==> config.mk <==
export PLATFORM = asap7
export DESIGN_NAME = ps2_keyboard_ascii_flat
export DESIGN_NICKNAME = d
export VERILOG_FILES = /design/src/rtl/ps2_keyboard_ascii_pkg.sv /design/src/rtl/ps2_keyboard_ascii_if.sv /design/src/rtl/ps2_keyboard_ascii_scan2ascii.sv /design/src/rtl/ps2_keyboard_ascii.sv /design/src/flat_wrapper.sv
export SDC_FILE = /design/constraint.sdc
export NUM_CORES = 1
export LEC_CHECK = 0
export BUFFER_PORTS_ARGS = -buffer_cell BUFx2_ASAP7_75t_R
export CAP_MARGIN = 10
export CORE_ASPECT_RATIO = 1.25
export CORE_UTILIZATION = 60
export CORNER = BC
export DETAILED_ROUTE_END_ITERATION = 8
export PLACE_DENSITY = 0.79
export SYNTH_ARGS = -nofsm -noshare
export SYNTH_HDL_FRONTEND = slang
export SYNTH_SLANG_ARGS = --single-unit
==> constraint.sdc <==
# times in ps, capacitances in fF
create_clock -name clk -period 870 [get_ports clk]
set_input_delay 0 -clock clk [delete_from_list [all_inputs] [get_ports clk]]
set_output_delay 0 -clock clk [all_outputs]
set_load 2 [all_outputs]
==> src/rtl/ps2_keyboard_ascii_pkg.sv <==
// Shared scancode constants, decoder state encoding and keymap entry type.
// Latency: none (declarations only).
// Backpressure: none (declarations only).
package ps2_keyboard_ascii_pkg;

   // ASCII codes produced for the special keys.
   localparam logic [7:0] ENTER     = 8'h0D;
   localparam logic [7:0] BACKSPACE = 8'h08;
   localparam logic [7:0] BLANK     = 8'h20;

   // Scancode set 2 prefixes and modifier keys.
   localparam logic [7:0] SC_BREAK  = 8'hF0;
   localparam logic [7:0] SC_EXT    = 8'hE0;
   localparam logic [7:0] SC_LSHIFT = 8'h12;
   localparam logic [7:0] SC_RSHIFT = 8'h59;
   localparam logic [7:0] SC_CAPS   = 8'h58;
   localparam logic [7:0] SC_ENTER  = 8'h5A;

   typedef enum logic [1:0] {IDLE, BRK, EXT, EXT_BRK} dec_state_t;

   // One keymap row: unshifted/shifted characters, and whether caps lock applies.
   typedef struct packed {
      logic       mapped;
      logic       letter;
      logic [7:0] lo;
      logic [7:0] hi;
   } rom_ent_t;

   function automatic rom_ent_t letter_ent(input logic [7:0] lo);
      return '{1'b1, 1'b1, lo, lo - 8'h20};
   endfunction

   function automatic rom_ent_t sym_ent(input logic [7:0] lo, input logic [7:0] hi);
      return '{1'b1, 1'b0, lo, hi};
   endfunction

endpackage

==> src/rtl/ps2_keyboard_ascii_if.sv <==
// PS/2 pin inputs and key/status outputs of the keyboard front end.
// Latency: none (wiring only).
// Backpressure: none; outputs are levels and pulses with no ready.
interface ps2_keyboard_ascii_if;
   logic       ps2_clk;
   logic       ps2_data;
   logic [7:0] kb_input;
   logic       input_valid;
   logic       scan_err;
   logic       overflow;

   modport master (input ps2_clk, ps2_data, output kb_input, input_valid, scan_err, overflow);
   modport slave  (output ps2_clk, ps2_data, input kb_input, input_valid, scan_err, overflow);
endinterface

==> src/rtl/ps2_keyboard_ascii_scan2ascii.sv <==
// Combinational scancode-set-2 to ASCII keymap with shift and caps-lock handling.
// Latency: purely combinational.
// Backpressure: none.
module ps2_scan2ascii import ps2_keyboard_ascii_pkg::*; (
   input  logic [7:0] scancode,
   input  logic       shift,
   input  logic       caps,
   output logic [7:0] ascii,
   output logic       mapped
);
   rom_ent_t ent;

   // Keymap lookup; anything not listed is unmapped.
   always_comb begin
      ent = '0;
      case (scancode)
         8'h1C: ent = letter_ent("a");   8'h32: ent = letter_ent("b");
         8'h21: ent = letter_ent("c");   8'h23: ent = letter_ent("d");
         8'h24: ent = letter_ent("e");   8'h2B: ent = letter_ent("f");
         8'h34: ent = letter_ent("g");   8'h33: ent = letter_ent("h");
         8'h43: ent = letter_ent("i");   8'h3B: ent = letter_ent("j");
         8'h42: ent = letter_ent("k");   8'h4B: ent = letter_ent("l");
         8'h3A: ent = letter_ent("m");   8'h31: ent = letter_ent("n");
         8'h44: ent = letter_ent("o");   8'h4D: ent = letter_ent("p");
         8'h15: ent = letter_ent("q");   8'h2D: ent = letter_ent("r");
         8'h1B: ent = letter_ent("s");   8'h2C: ent = letter_ent("t");
         8'h3C: ent = letter_ent("u");   8'h2A: ent = letter_ent("v");
         8'h1D: ent = letter_ent("w");   8'h22: ent = letter_ent("x");
         8'h35: ent = letter_ent("y");   8'h1A: ent = letter_ent("z");
         8'h16: ent = sym_ent("1", "!"); 8'h1E: ent = sym_ent("2", "@");
         8'h26: ent = sym_ent("3", "#"); 8'h25: ent = sym_ent("4", "$");
         8'h2E: ent = sym_ent("5", "%"); 8'h36: ent = sym_ent("6", "^");
         8'h3D: ent = sym_ent("7", "&"); 8'h3E: ent = sym_ent("8", "*");
         8'h46: ent = sym_ent("9", "("); 8'h45: ent = sym_ent("0", ")");
         8'h0E: ent = sym_ent(8'h60, "~"); 8'h4E: ent = sym_ent("-", "_");
         8'h55: ent = sym_ent("=", "+"); 8'h54: ent = sym_ent("[", "{");
         8'h5B: ent = sym_ent("]", "}"); 8'h5D: ent = sym_ent(8'h5C, "|");
         8'h4C: ent = sym_ent(";", ":"); 8'h52: ent = sym_ent("'", 8'h22);
         8'h41: ent = sym_ent(",", "<"); 8'h49: ent = sym_ent(".", ">");
         8'h4A: ent = sym_ent("/", "?");
         8'h29: ent = sym_ent(BLANK, BLANK);
         8'h5A: ent = sym_ent(ENTER, ENTER);
         8'h66: ent = sym_ent(BACKSPACE, BACKSPACE);
         default: ent = '0;
      endcase
   end

   assign mapped = ent.mapped;
   // Caps lock only inverts the case of letters; symbols follow shift alone.
   assign ascii  = ent.letter ? ((shift ^ caps) ? ent.hi : ent.lo)
                              : (shift ? ent.hi : ent.lo);
endmodule

==> src/rtl/ps2_keyboard_ascii.sv <==
// PS/2 keyboard front end: receive frames, queue scancodes, decode make/break into a held ASCII level.
// Latency: key output registered 2 cycles after the synced stop-bit edge (pin edge + 4 clk) with an empty queue.
// Backpressure: none from downstream; a full scancode queue drops new bytes and sets sticky overflow.
module ps2_keyboard_ascii import ps2_keyboard_ascii_pkg::*; #(
   parameter int FIFO_DEPTH = 8,
   parameter int TIMEOUT    = 5000
) (
   input logic                  clk,
   input logic                  clrn,
   ps2_keyboard_ascii_if.master kb
);
   localparam int              AW        = $clog2(FIFO_DEPTH);
   localparam int              TW        = $clog2(TIMEOUT + 1);
   localparam logic [AW:0]     PTR_ONE   = (AW + 1)'(1);
   localparam logic [TW-1:0]   IDLE_ONE  = TW'(1);
   localparam logic [TW-1:0]   IDLE_LAST = TW'(TIMEOUT - 1);

   logic [2:0]    clk_sync;
   logic [1:0]    dat_sync;
   logic          fall, data_bit;
   logic [3:0]    bit_cnt;
   logic [9:0]    shreg;
   logic [TW-1:0] idle_cnt;
   logic          frame_end, frame_ok, push;
   logic          scan_err_q, overflow_q;
   logic [7:0]    mem [FIFO_DEPTH];
   logic [AW:0]   wr_ptr, rd_ptr;
   logic          empty, full, pop, wr_en;
   logic [7:0]    rd_dat;
   dec_state_t    state, state_nxt;
   logic          ev_make, ev_brk, ev_ext;
   logic          lshift, rshift, caps, caps_down;
   logic [7:0]    held, kb_q, rom_ascii, key_ascii;
   logic          vld_q, rom_mapped, key_mapped;

   // Two-flop synchronisers; a third clock flop holds the previous synced level for edge detect.
   always_ff @(posedge clk or negedge clrn) begin
      if (!clrn) begin
         clk_sync <= 3'b111;
         dat_sync <= 2'b11;
      end else begin
         clk_sync <= {clk_sync[1:0], kb.ps2_clk};
         dat_sync <= {dat_sync[0], kb.ps2_data};
      end
   end

   assign fall     = clk_sync[2] & ~clk_sync[1];
   assign data_bit = dat_sync[1];

   // Stop bit is checked as it arrives so the byte lands in the queue on the same edge.
   assign frame_end = fall && (bit_cnt == 4'd10);
   assign frame_ok  = ~shreg[0] & data_bit & (^shreg[9:1]);
   assign push      = frame_end & frame_ok;

   // Bit receiver with idle timeout that silently abandons a partial frame.
   always_ff @(posedge clk or negedge clrn) begin
      if (!clrn) begin
         bit_cnt    <= '0;
         shreg      <= '0;
         idle_cnt   <= '0;
         scan_err_q <= 1'b0;
      end else begin
         scan_err_q <= frame_end & ~frame_ok;
         if (fall) begin
            shreg    <= {data_bit, shreg[9:1]};
            bit_cnt  <= frame_end ? 4'd0 : bit_cnt + 4'd1;
            idle_cnt <= '0;
         end else if (bit_cnt != 4'd0) begin
            if (idle_cnt == IDLE_LAST) begin
               bit_cnt  <= '0;
               idle_cnt <= '0;
            end else begin
               idle_cnt <= idle_cnt + IDLE_ONE;
            end
         end
      end
   end

   // Scancode queue; a simultaneous pop frees the slot a push needs, even when full.
   assign empty  = (wr_ptr == rd_ptr);
   assign full   = (wr_ptr[AW] != rd_ptr[AW]) && (wr_ptr[AW-1:0] == rd_ptr[AW-1:0]);
   assign pop    = ~empty;
   assign wr_en  = push & (~full | pop);
   assign rd_dat = mem[rd_ptr[AW-1:0]];

   // Queue storage needs no reset: only entries between the pointers are ever read.
   always_ff @(posedge clk) begin
      if (wr_en) mem[wr_ptr[AW-1:0]] <= shreg[8:1];
   end

   // Queue pointers and the sticky drop flag.
   always_ff @(posedge clk or negedge clrn) begin
      if (!clrn) begin
         wr_ptr     <= '0;
         rd_ptr     <= '0;
         overflow_q <= 1'b0;
      end else begin
         if (wr_en) wr_ptr <= wr_ptr + PTR_ONE;
         if (pop)   rd_ptr <= rd_ptr + PTR_ONE;
         if (push && !wr_en) overflow_q <= 1'b1;
      end
   end

   // Decoder state register.
   always_ff @(posedge clk or negedge clrn) begin
      if (!clrn) state <= IDLE;
      else       state <= state_nxt;
   end

   // Prefix tracking: classify each popped byte as make or break, plain or extended.
   always_comb begin
      state_nxt = state;
      ev_make   = 1'b0;
      ev_brk    = 1'b0;
      ev_ext    = 1'b0;
      if (pop) begin
         case (state)
            IDLE: begin
               if (rd_dat == SC_BREAK)    state_nxt = BRK;
               else if (rd_dat == SC_EXT) state_nxt = EXT;
               else                       ev_make   = 1'b1;
            end
            BRK: begin
               ev_brk    = 1'b1;
               state_nxt = IDLE;
            end
            EXT: begin
               if (rd_dat == SC_BREAK) begin
                  state_nxt = EXT_BRK;
               end else begin
                  ev_make   = 1'b1;
                  ev_ext    = 1'b1;
                  state_nxt = IDLE;
               end
            end
            default: begin
               ev_brk    = 1'b1;
               ev_ext    = 1'b1;
               state_nxt = IDLE;
            end
         endcase
      end
   end

   ps2_scan2ascii u_map (
      .scancode (rd_dat),
      .shift    (lshift | rshift),
      .caps     (caps),
      .ascii    (rom_ascii),
      .mapped   (rom_mapped)
   );

   // Keypad Enter is the only extended key with a character.
   assign key_mapped = ev_ext ? (rd_dat == SC_ENTER) : rom_mapped;
   assign key_ascii  = ev_ext ? ENTER : rom_ascii;

   // Modifier state and held-key outputs; typematic repeats of the held key change nothing.
   always_ff @(posedge clk or negedge clrn) begin
      if (!clrn) begin
         lshift    <= 1'b0;
         rshift    <= 1'b0;
         caps      <= 1'b0;
         caps_down <= 1'b0;
         held      <= '0;
         kb_q      <= '0;
         vld_q     <= 1'b0;
      end else begin
         if (ev_make) begin
            if (!ev_ext) begin
               if (rd_dat == SC_LSHIFT) lshift <= 1'b1;
               if (rd_dat == SC_RSHIFT) rshift <= 1'b1;
               if (rd_dat == SC_CAPS && !caps_down) begin
                  caps      <= ~caps;
                  caps_down <= 1'b1;
               end
            end
            if (key_mapped && !(vld_q && rd_dat == held)) begin
               kb_q  <= key_ascii;
               vld_q <= 1'b1;
               held  <= rd_dat;
            end
         end
         if (ev_brk) begin
            if (!ev_ext) begin
               if (rd_dat == SC_LSHIFT) lshift    <= 1'b0;
               if (rd_dat == SC_RSHIFT) rshift    <= 1'b0;
               if (rd_dat == SC_CAPS)   caps_down <= 1'b0;
            end
            if (vld_q && rd_dat == held) begin
               kb_q  <= '0;
               vld_q <= 1'b0;
            end
         end
      end
   end

   assign kb.kb_input    = kb_q;
   assign kb.input_valid = vld_q;
   assign kb.scan_err    = scan_err_q;
   assign kb.overflow    = overflow_q;
endmodule

==> src/flat_wrapper.sv <==
// flat-port wrapper written by rule: the top's interface ports become plain ports
module ps2_keyboard_ascii_flat import ps2_keyboard_ascii_pkg::*;
#(
   parameter int FIFO_DEPTH = 8,
   parameter int TIMEOUT    = 5000
)
  (clk, clrn, kb_ps2_clk, kb_ps2_data, kb_kb_input, kb_input_valid, kb_scan_err, kb_overflow);
  ps2_keyboard_ascii_if kb_i ();
  input logic clk;
  input logic clrn;
  input wire logic [$bits(kb_i.ps2_clk)-1:0] kb_ps2_clk;
  input wire logic [$bits(kb_i.ps2_data)-1:0] kb_ps2_data;
  output wire logic [$bits(kb_i.kb_input)-1:0] kb_kb_input;
  output wire logic [$bits(kb_i.input_valid)-1:0] kb_input_valid;
  output wire logic [$bits(kb_i.scan_err)-1:0] kb_scan_err;
  output wire logic [$bits(kb_i.overflow)-1:0] kb_overflow;
  assign kb_i.ps2_clk = kb_ps2_clk;
  assign kb_i.ps2_data = kb_ps2_data;
  assign kb_kb_input = kb_i.kb_input;
  assign kb_input_valid = kb_i.input_valid;
  assign kb_scan_err = kb_i.scan_err;
  assign kb_overflow = kb_i.overflow;
  ps2_keyboard_ascii #(.FIFO_DEPTH(FIFO_DEPTH), .TIMEOUT(TIMEOUT)) u_core (.clk(clk), .clrn(clrn), .kb(kb_i));
endmodule
---- Word-level counts from Yosys, hierarchy flattened ----
Memories as Yosys holds them, arrays and structs flattened.
Index checks and enable logic that the tools add are counted.
cells by class
  bitwise gates (word level) .............. 16
  muxes and demuxes ....................... 54
  reductions and logical operators ........ 20
  equality and inequality tests ........... 15
  $add $sub $neg .......................... 4
operator list
  kind                     number
  $mux W8                  8
  $mux W13                 3
  $mux W1                  32
  $eq A8 B7 Y1 const B     3
  $mux W18                 1
  $eq A8 B8 Y1 const B     2
  $mux W4                  4
  $add A13 B1 Y13 const B  1
  $eq A13 B13 Y1 const B   1
  $add A4 B1 Y4 const B    3
  $reduce_xor A9 Y1        1
  $eq A8 B5 Y1 const B     1
  $eq A8 B8 Y1             1
  $not A1 Y1               7
  $and A1 B1 Y1            6
  $logic_and A1 B1 Y1      6
  $mux W2                  3
  $reduce_and A2 Y1        3
  $eq A4 B4 Y1             1
  $eq A4 B4 Y1 const B     1
  $pmux W1 S2              2
  $pmux W2 S2              1
  $reduce_bool A2 Y1       2
  $reduce_bool A4 Y1       1
  other kinds (11)         15
storage, ports and cells
  output and inout bits ................... 11
  flip-flop bits (word level) ............. 65
  input bits .............................. 4
  memories ................................ 2
  memory bits (writable) .................. 64
  logic and storage cells ................. 128
  bits in read-only memories .............. 2048
memories
  name              depth  width  read ports  clocked after memory_dff  wr ports  line                                 RTL
  (name not given)  128    16     1           0                         0         ps2_keyboard_ascii_scan2ascii.sv:16  case (scancode)
  u_core.mem        8      8      1           0                         1         ps2_keyboard_ascii.sv:26             logic [7:0] mem [FIFO_DEPTH];

---- Depth between registers and ports, before layout ----
Gate-level depths: netlist (run 1).
An unclocked memory read counts as a cell.
  depth after elaboration ................. 11
  gate-level depth with buffers ........... 14
  gate-level depth less buffers ........... 10

---- Cells and area by module ----
Synthesis (run 1) repeated with hierarchy kept, for this count alone.
unflattened totals
  cells, all modules ...................... 907
  area total of the unflattened synthesis .. 120.125 µm²
modules (own cells, without submodules)
  module              area an instance (µm²)  cells each  instances  sequential area each (µm²)
  ps2_keyboard_ascii  96.199                  668         1          42.924
  ps2_scan2ascii      23.926                  239         1          0.000

---- Least setup slack after synthesis (run 1) ----
Ideal clock, no wire load.
  path type ............................... register to register
  start ................................... register u_core.rd_ptr[2]
  end ..................................... register u_core.kb_q[2] (netlist: u_core.kb.kb_input[2])
  stages on the path, launching flop included .. 12
  data arrival time ....................... 320.9 ps
  path slack .............................. 534.3 ps
  clock period less this slack ............ 335.7 ps
  required time ........................... 855.2 ps
  setup time .............................. 14.8 ps
  path buffers ............................ 2
  cells stage by stage .................... DFFASRHQNx1 INVx2 BUFx4f OA211x2 OR3x1 OA211x2 AO33x2 AO32x1 AO221x1 OAI21x1 BUFx3 OA211x2
between the ends
  cells in the longest elaborated chain, start to end .. 11
  elaborated cells between the ends (all ways) .. 28
  those cells by class .................... eq/ne (5); mux (18); reduce/logical (3); memory (2)
ends and longest elaborated chain
  item                                                       line                       RTL
  from (decl)                                                ps2_keyboard_ascii.sv:27   logic [AW:0] wr_ptr, rd_ptr;
  from (signal assigned)                                     ps2_keyboard_ascii.sv:99   if (pop) rd_ptr <= rd_ptr + PTR_ONE;
  branches (longest 10 deep; another with $mem_v2 Z128 W16)  --
  $mux W8 (*)                                                ps2_keyboard_ascii.sv:183  if (ev_brk) begin
  to (signal assigned)                                       ps2_keyboard_ascii.sv:178  kb_q <= key_ascii;
  to (decl)                                                  ps2_keyboard_ascii.sv:33   logic [7:0] held, kb_q, rom_ascii, key_ascii;
Every way passes the cells marked *.
A chain may end at the register's enable or synchronous reset.

---- Final worst setup path (run 1) ----
  start ................................... register u_core.rd_ptr[1]
  end ..................................... register u_core.kb_q[3] (netlist: u_core.kb.kb_input[3])
Same word-level chain as after synthesis.

==> out/summary.txt, run 1 <==
Share of post-route cells with drive strength above 1: 0.331
FF-to-FF path depth: 9
CP endpoint kind: flip-flop
Initial Util: 0.608
Termination of the worst setup path: u_core.kb.kb_input[3]
Largest net degree at the start of global routing: 55
Most frequent cells in the layout: 93 x NAND2x1, 76 x AND2x2
Biggest area consumer among synthesized cells: DFFASRHQNx1
Antenna viol nets, final: 0
Top sig layer: M5
P_leak: 83.3 nW
Max-slew headroom: 0.410
# IOs: 15
Sequential area share after synthesis: 0.360
CTS tree: done
First-pass iteration count of the detailed router: 4
Worst-path clk slew: 13 ps
DRC errors left: 0
DR WL/cell: 2.29 um
CTS Buf Count: 17
Clock buffer depth: 2
Utilization after layout: 0.650
Tcrit/Tclk final: 0.604
RR Startpoint: u_core.rd_ptr[1]
Mapped Area: 119 um^2
Setup TNS Final: 0 ps
Layout net count: 953
CTS H-tree depth: 4
DR vias: 8567
Die area: 259 um^2
Post-DP HPWL: 1760 um
Worst vdd rail ir drop: 1.51 mV
Final setup fails: 0
Final Hold Fails: 0
M4 routed wirelength: 213 um
Syn Area/Cell: 0.133 um^2
Clk sinks: 128
R2r endpoint: u_core.kb.kb_input[3]
Die W: 14.6 um
Area growth from synthesis to layout: 7.02%
Grt total ovfl: 0
Worst Path Required: 916 ps
Commonest non-fill, non-tap cell in the layout: NAND2x1
Max-cap violations: 0
DRC violation total after the first TritonRoute iteration: 299
WL final: 2460 um
Worst-Margin Slew: 189 ps
Fmax: 1900 MHz
Crit Path Class: reg2reg
# rows: 58
Flop-to-flop setup slack: 344 ps
#FFs+latches synth: 128
First-pass GRT wire length: 3870 um
Yosys cell types: 46
Top FF cell, synth: DFFHQNx1
Count of input and output buffers: 13
Run status: finished clean
Routability cong.: 0.597
Clk Latency, worst-skew pair: 63 ps
Pwr dens: 4150 nW/um^2
Routed M3 length: 1300 um
Setup crit start: u_core.rd_ptr[1]
Ant diodes: 0
Critical Path AT: 572 ps
Vias in the first global route: 7505
Skew final: 4.64 ps
Top post-synthesis cells by area: DFFASRHQNx1 20%, DFFHQNx1 16%, NAND2x1 6.8%
RSZ-0062 raised after global routing: false
Minimum clock period: 526 ps
Final Slew Violations: 0
Root Buffer: BUFx4
Post-synth ARST share: 0.500
Total track usage: 0.116
CORE AREA: 196 um^2
Worst-path maximum fanout: 31
Post-synth top area share: 0.204
Crit start category: flip-flop
Number of vias per cell: 7.95
Warnings from Yosys: 1
Wire length on M2: 862 um
Die Ht: 17.8 um
Post-synthesis cell count: 899
Hold Crit Class: in2reg
==> worst min path at each step <==
stage                startpoint                  to  slack (ps)  depth (start not counted)
floorplan                  clrn  u_core.clk_sync[0]         -26                          0
detailed placement   kb_ps2_clk  u_core.clk_sync[0]           1                          1
global route        kb_ps2_data  u_core.dat_sync[0]           5                          7
global placement    kb_ps2_data  u_core.dat_sync[0]           1                          1
finish              kb_ps2_data  u_core.dat_sync[0]           7                          7
CTS                        clrn  u_core.idle_cnt[8]           1                          5
==> cells by family after synthesis <==
group,after synthesis,share of synthesized area
other,2,0.000734
xor gates and xnor gates,31,0.0420
adders and majority gates,1,0.00110
and+or+nand+nor,321,0.250
AOI/OAI and AO/OA,285,0.275
DFF,128,0.360
buffers and inverters,131,0.0713
==> report_power, final <==
part / internal, mW / leakage (nW) / switching, mW
logic: 0.0363 / 63.0 / 0.0289
registers: 0.197 / 15.5 / 0.0226
clock network: 0.141 / 4.76 / 0.103
total: 0.374 / 83.3 / 0.155
==> repair_timing <==
item,CTS,global route
setup buffers,0,0
gates resized for setup,0,0
endpoints found under the hold margin,50,1
hold buffers,17,1
==> area by class of cell <==
cell class / count / area (um^2)
fill: 1044 / 68.6
clock inverter: 12 / 1.34
inverter: 66 / 2.92
tie: 65 / 2.84
timing repair buffer: 33 / 2.43
multi-input combinational: 638 / 67.7
tap: 116 / 3.38
clock buffer: 19 / 4.04
sequential: 128 / 42.9
==> critical path: stages (launching register included) <==
cell	delay [ps]
DFFASRHQNx1	116
INVx1	75
OR3x1	48
NAND2x1	73
AND5x1	48
AO31x2	22
AO221x1	21
OAI21x1	50
NAND2x1	21
OA211x2	22
==> synthesized netlist by cell type (all sizes together) (2+ instances only) <==
master and instances:
AND2 78, AND3 52, AND4 17, AND5 6, AO21 48, AO211 2, AO22 6, AO221 9
AO31 2, AO32 17, AOI21 59, AOI211 3, AOI22 5, BUF 65, DFFASRHQN 64, DFFHQN 64
INV 66, NAND2 93, NOR2 6, NOR3 13, OA21 57, OA211 63, OA221 2, OA31 2
OAI21 7, OR2 8, OR3 39, OR4 8, XNOR2 24, XOR2 7
==> metal layers <==
metal / vias up / global-route usage
M1: 3213 / -
M2: 4695 / 0.261
M3: 588 / 0.245
M4: 71 / 0.0211
M5: 0 / 0.0365
M6: 0 / 0
M7: - / 0
==> metrics by stage <==
step | hold slack (ps) | power, mW | std cells | instance area (um^2) | setup slack [ps]
after floorplan | -25.8 | 0.281 | 962 | 122 | 534
after global placement | 1.20 | 0.287 | 1028 | 121 | 360
after detailed placement | 1.26 | 0.288 | 1028 | 121 | 353
after CTS | 1.41 | 0.529 | 1076 | 128 | 349
after global routing | 5.37 | 0.541 | 1077 | 128 | 326
final | 6.90 | 0.529 | 1077 | 128 | 344
==> sequential cells by signal, indices dropped and copies added (netlist names), 2 cells and up <==
register / cells
u_core.clk_sync: 3
u_core.idle_cnt: 13
u_core.kb.kb_input: 8
u_core.held: 8
u_core.bit_cnt: 4
u_core.dat_sync: 2
u_core.wr_ptr: 4
u_core.mem: 64
u_core.shreg: 10
u_core.state: 2
u_core.rd_ptr: 4
(Power assumes the default switching activity.)
==> run 2: changes to the inputs <==
--- a/config.mk
+++ b/config.mk
@@ -8,7 +8,7 @@
 export BUFFER_PORTS_ARGS = -buffer_cell BUFx2_ASAP7_75t_R
 export CAP_MARGIN = 10
 export CORE_ASPECT_RATIO = 1.25
-export CORE_UTILIZATION = 60
+export CORE_UTILIZATION = 57
 export CORNER = BC
 export DETAILED_ROUTE_END_ITERATION = 8
 export PLACE_DENSITY = 0.79
==> constraint.sdc (replaced) <==
# times in ps, capacitances in fF
create_clock -name clk -period 480 [get_ports clk]
set_input_delay 0 -clock clk [delete_from_list [all_inputs] [get_ports clk]]
set_output_delay 0 -clock clk [all_outputs]
set_load 2 [all_outputs]
==> run 2 against run 1 <==
Routed wire length increased by 1.7%; first-iteration DRC count decreased by 11%; via count increased by 1.8%; final area increased by 0.29%; power increased by 78%; fmax increased by 24%; die area increased by 4.6%; utilization decreased by 2.8 points; register-to-register slack got worse by 290 ps; sequential cell count unchanged; clock-buffer cell count increased by 2; largest power group unchanged; highest routed layer unchanged.
==> out/summary.txt, run 2 (synthesis results as in run 1) <==
Run status: finished clean (unchanged)
CTS tree: done (unchanged)
Placement Setup Slack: 88.2 ps (was 353 ps)
Die area: 271 um^2 (was 259 um^2)
Final setup fails: 0 (unchanged)
Fmax: 2360 MHz (was 1900 MHz)
Antenna viol nets, final: 0 (unchanged)
Final Hold Fails: 0 (unchanged)
WL final: 2510 um (was 2460 um)
Combinational share of power: 0.126 (was 0.123)
Hold_buf cts: 17 (unchanged)
Die W: 14.9 um (was 14.6 um)
Max reg flops: 64 (unchanged)
Clk Latency, worst-skew pair: 65 ps (was 63 ps)
FF/Latch Area: 42.9 um^2 (unchanged)
M4 routed wirelength: 200 um (was 213 um)
RSZ-0062 raised after global routing: false (unchanged)
CP endpoint kind: flip-flop (unchanged)
Crit start category: flip-flop (unchanged)
DRC violation total after the first TritonRoute iteration: 265 (was 299)
Worst-path maximum fanout: 54 (was 31)
Worst-path clk slew: 14 ps (was 13 ps)
Vias in the first global route: 7604 (was 7505)
CORE AREA: 206 um^2 (was 196 um^2)
Skew final: 6.51 ps (was 4.64 ps)
Number of vias per cell: 8.02 (was 7.95)
Wire length on M2: 899 um (was 862 um)
Cell Int Power: 663 uW (was 374 uW)
Ant diodes: 0 (unchanged)
Worst Path Required: 528 ps (was 916 ps)
Initial Util: 0.580 (was 0.608)
Critical Path AT: 472 ps (was 572 ps)
DR vias: 8721 (was 8567)
Post-CTS Resized: 0 (unchanged)
Routability cong.: 0.583 (was 0.597)
Post-DP HPWL: 1790 um (was 1760 um)
Total track usage: 0.112 (was 0.116)
First-pass GRT wire length: 3880 um (was 3870 um)
Worst-Margin Slew: 143 ps (was 189 ps)
Count of input and output buffers: 13 (unchanged)
Area growth from synthesis to layout: 7.33% (was 7.02%)
Commonest non-fill, non-tap cell in the layout: NAND2x1 (unchanged)
Final worst slack: 56.7 ps (was 344 ps)
Clk sinks: 128 (unchanged)
Area of the multi-input gates: 67.7 um^2 (unchanged)
Minimum clock period: 423 ps (was 526 ps)
Grt total ovfl: 0 (unchanged)
CTS Buf Count: 17 (unchanged)
Routed M3 length: 1340 um (was 1300 um)
Utilization after layout: 0.622 (was 0.650)
DRC errors left: 0 (unchanged)
Final Slew Violations: 0 (unchanged)
Crit Path Class: reg2reg (unchanged)
Pwr dens: 7340 nW/um^2 (was 4150 nW/um^2)
Layout fillers: 1056 (was 1044)
Switch share: 0.294 (was 0.293)
Clock share of power: 0.451 (was 0.462)
Worst vdd rail ir drop: 3.09 mV (was 1.51 mV)
Max-cap violations: 0 (unchanged)
P_leak: 84.1 nW (was 83.3 nW)
Max-slew headroom: 0.553 (was 0.410)
Die Ht: 18.2 um (was 17.8 um)
DR WL/cell: 2.30 um (was 2.29 um)
# rows: 59 (was 58)
Seq pwr share: 0.423 (was 0.415)
Hold_ws: 7.24 ps (was 6.90 ps)
Setup TNS Final: 0 ps (unchanged)
Most frequent cells in the layout: 93 x NAND2x1, 76 x AND2x2 (unchanged)
Postcts setup bufs: 0 (unchanged)
Layout net count: 961 (was 953)
First-pass iteration count of the detailed router: 4 (unchanged)
# IOs: 15 (unchanged)
NetSw: 276 uW (was 155 uW)
Clock buffer depth: 2 (unchanged)
Share of post-route cells with drive strength above 1: 0.337 (was 0.331)
CTS H-tree depth: 4 (unchanged)
Largest net degree at the start of global routing: 55 (unchanged)
Root Buffer: BUFx4 (unchanged)
Hold Crit Class: in2async (was in2reg)
Tcrit/Tclk final: 0.882 (was 0.604)
-- run 2: layout make-up --
class | instances | area share
Multi-Input combinational cell | 638 | 0.529
Sequential cell | 128 | 0.335
Clock inverter | 11 | 0.00786
Timing Repair Buffer | 41 | 0.0250
Inverter | 66 | 0.0228
Tap cell | 118 | 0.0269
Clock buffer | 21 | 0.0307
Tie cell | 65 | 0.0222
-- run 2: power groups by stage --
| stage | logic, mW | clock network [mW] | registers [mW] |
|---|---|---|---|
| 3_3_place_gp | 0.114 | 0 | 0.406 |
| 3_5_place_dp | 0.115 | 0 | 0.406 |
| 6_report | 0.119 | 0.423 | 0.397 |
| 5_1_grt | 0.123 | 0.438 | 0.399 |
| 4_1_cts | 0.118 | 0.425 | 0.397 |
| 2_1_floorplan | 0.124 | 0 | 0.384 |
-- run 2: worst max-delay path, stage by stage (launching register included) --
cell	delay, ps
DFFASRHQNx1	42
BUFx6f	23
NAND2x1	26
OA211x2	25
OR3x1	29
AND2x2	46
XNOR2x2	32
OR5x1	35
OA221x2	33
OAI21x1	19
BUFx3	33
OA21x2	21
-- run 2: stage by stage --
| step | instance area, um^2 | power [mW] | instances |
|---|---|---|---|
| finish | 128 | 0.940 | 1088 |
| global route | 128 | 0.960 | 1088 |
| CTS | 128 | 0.939 | 1087 |
| detailed placement | 122 | 0.521 | 1038 |
| global placement | 122 | 0.519 | 1038 |
| floorplan | 122 | 0.509 | 962 |
-- run 2: worst paths after layout --
path,to,start,cells after the start,slack (ps)
setup / recovery,u_core.held[2],u_core.rd_ptr[0],11,57
hold / removal,u_core.caps,clrn,6,7
setup reg to reg,u_core.held[2],u_core.rd_ptr[0],11,57
hold reg to reg,u_core.clk_sync[1],u_core.clk_sync[0],1,31
max in group asynchronous,u_core.dat_sync[0],clrn,6,414
min in group clk,u_core.dat_sync[0],kb_ps2_data,7,9
-- run 2: metal layers --
layer | GRT usage | part of all wire
M2 | 0.243 | 0.36
M3 | 0.249 | 0.53
M4 | 0.0212 | 0.080
M5 | 0.0288 | 0.027
M6 | 0 | 0
M7 | 0 | 0
==> run 3: changes to the inputs <==
--- a/config.mk
+++ b/config.mk
@@ -11,7 +11,7 @@
 export CORE_UTILIZATION = 57
 export CORNER = BC
 export DETAILED_ROUTE_END_ITERATION = 8
-export PLACE_DENSITY = 0.79
+export PLACE_DENSITY = 0.83
 export SYNTH_ARGS = -nofsm -noshare
 export SYNTH_HDL_FRONTEND = slang
 export SYNTH_SLANG_ARGS = --single-unit
==> constraint.sdc (replaced) <==
# times in ps, capacitances in fF
create_clock -name clk -period 480 [get_ports clk]
set_input_delay 24 -clock clk [delete_from_list [all_inputs] [get_ports clk]]
set_output_delay 24 -clock clk [all_outputs]
set_load 2 [all_outputs]
==> run 3 against run 2 <==
Critical endpoint is now u_core.held[3]; register-to-register slack got worse by 6 ps; setup slack got worse by 5.5 ps; clock power rose by 4%; sequential cell count did not move; die area did not move; the flow now finishes with violations (hold timing); via count fell by 2.4%; fmax fell by 1.3%; largest power group unchanged.
==> out/summary.txt, run 3 (synthesis results as in run 1) <==
Run status: finished, violations left (was finished clean)
Failing checks: hold timing
CTS tree: done (unchanged)
Postcts setup bufs: 0 (unchanged)
Ant diodes: 0 (unchanged)
Antenna viol nets, final: 0 (unchanged)
CTS Buf Count: 17 (unchanged)
Die W: 14.9 um (unchanged)
Root Buffer: BUFx4 (unchanged)
# IOs: 15 (unchanged)
Max reg flops: 64 (unchanged)
Max-cap violations: 0 (unchanged)
Fmax: 2330 MHz (was 2360 MHz)
Worst-path maximum fanout: 54 (unchanged)
# rows: 59 (unchanged)
Largest net degree at the start of global routing: 55 (unchanged)
Critical Path AT: 475 ps (was 472 ps)
Crit Path Class: reg2reg (unchanged)
Share of post-route cells with drive strength above 1: 0.331 (was 0.337)
Layout net count: 953 (was 961)
Routability cong.: 0.593 (was 0.583)
DRC violation total after the first TritonRoute iteration: 261 (was 265)
Final setup fails: 0 (unchanged)
DRC errors left: 0 (unchanged)
Critical Path, Cell by Cell: BUFx6f > NAND2x1 > OA211x2 > OR3x1 > AND2x2 > XNOR2x2 > OR5x1 > OA221x2 > OAI21x1 > BUFx3 > OA21x2 (unchanged)
Vias in the first global route: 7665 (was 7604)
Max-slew headroom: 0.561 (was 0.553)
Total track usage: 0.109 (was 0.112)
Layout fillers: 1034 (was 1056)
First-pass iteration count of the detailed router: 4 (unchanged)
Minimum clock period: 429 ps (was 423 ps)
RSZ-0062 raised after global routing: false (unchanged)
Skew final: 4.55 ps (was 6.51 ps)
Hold Crit Class: in2async (unchanged)
Clk sinks: 128 (unchanged)
Setup TNS Final: 0 ps (unchanged)
Worst vdd rail ir drop: 2.86 mV (was 3.09 mV)
Worst-path clk slew: 15 ps (was 14 ps)
Area growth from synthesis to layout: 7.01% (was 7.33%)
Clk Latency, worst-skew pair: 63 ps (was 65 ps)
WL final: 2420 um (was 2510 um)
Initial Util: 0.580 (unchanged)
CTS H-tree depth: 4 (unchanged)
First-pass GRT wire length: 3820 um (was 3880 um)
Post-DP HPWL: 1750 um (was 1790 um)
DR WL/cell: 2.24 um (was 2.30 um)
Number of vias per cell: 7.89 (was 8.02)
Pwr dens: 7470 nW/um^2 (was 7340 nW/um^2)
Crit start category: flip-flop (unchanged)
FF-to-FF path depth: 11 (unchanged)
Post-route cell area: 128 um^2 (about the same)
Grt total ovfl: 0 (unchanged)
Commonest non-fill, non-tap cell in the layout: NAND2x1 (unchanged)
Most frequent cells in the layout: 93 x NAND2x1, 76 x AND2x2 (unchanged)
Final Hold Fails: 1 (was 0)
Die Ht: 18.2 um (unchanged)
Tcrit/Tclk final: 0.894 (was 0.882)
Placed Instance Area: 122 um^2 (about the same)
CP endpoint kind: flip-flop (unchanged)
P_leak: 84.0 nW (was 84.1 nW)
Critical Path Max Stage Delay: 47 ps (was 46 ps)
Slowest CP cell: AND2x2 (unchanged)
Die area: 271 um^2 (unchanged)
Count of input and output buffers: 13 (unchanged)
CORE AREA: 206 um^2 (unchanged)
Worst Path Required: 526 ps (was 528 ps)
Clock buffer depth: 2 (unchanged)
Hold_ws: -0.912 ps (was 7.24 ps)
Worst-Margin Slew: 140 ps (was 143 ps)
DR vias: 8516 (was 8721)
Final Slew Violations: 0 (unchanged)
run 3: changes by cell type in the layout (fill, tap and decap cells not counted), sizes merged:
cell | previous run | this run
BUF | 62 | 57
INV | 77 | 73
run 3: critical path, delay by kind of cell, from the launching register on:
kind | cells | cell delay [ps]
buffers and inverters | 2 | 57
AOI/OAI and AO/OA | 4 | 101
DFF | 1 | 42
and+or+nand+nor | 4 | 139
xor gates and xnor gates | 1 | 32
run 3: final cells by class:
class / count / area, um^2 / share of cell area
tap: 118 / 3.44 / 0.0270
clock inverter: 7 / 0.583 / 0.00457
sequential: 128 / 42.9 / 0.336
multi-input combinational: 638 / 67.7 / 0.531
clock buffer: 24 / 4.56 / 0.0358
tie: 65 / 2.84 / 0.0223
inverter: 66 / 2.92 / 0.0229
timing repair buffer: 33 / 2.60 / 0.0203
run 3: layer usage:
metal  vias up  wire (um)  share of wire  GRT usage
M4          45        215          0.089     0.0191
M5           2         43          0.018     0.0247
M6           2          0              0          0
M1        3216          -              -          -
M3         546       1330           0.55      0.250
M2        4705        818           0.34      0.231
M7           -          4         0.0017    0.00170
run 3: worst paths after layout:
check,slack (ps),end,start
min in group clk,8,u_core.dat_sync[0],kb_ps2_data
worst min register to register,30,u_core.clk_sync[1],u_core.clk_sync[0]
worst min-delay path,-0.9,u_core.caps_down,clrn
worst max register to register,51,u_core.held[3],u_core.rd_ptr[0]
max in group asynchronous,375,u_core.clk_sync[2],clrn
worst max-delay path,51,u_core.held[3],u_core.rd_ptr[0]
run 3: report_power, final:
part | switching [mW] | internal [mW]
logic | 0.0528 | 0.0650
registers | 0.0394 | 0.357
clock network | 0.168 | 0.270
total | 0.260 | 0.692
run 3: metrics by stage:
stage	power (mW)	setup slack, ps	util	hold slack (ps)	std cells
after floorplan	0.509	144	-	-1.79	962
after global placement	0.519	89.3	0.592	25.1	1037
after detailed placement	0.520	85.1	0.592	25.2	1037
after CTS	0.954	78.0	0.620	4.86	1079
after global routing	0.973	49.8	0.620	1.47	1079
final	0.952	51.1	0.620	-0.912	1079
run 3: timing repair:
action | in CTS | in global routing
endpoints found under the hold margin | 37 | 0
gates resized for setup | 0 | 0
hold buffers | 11 | 0
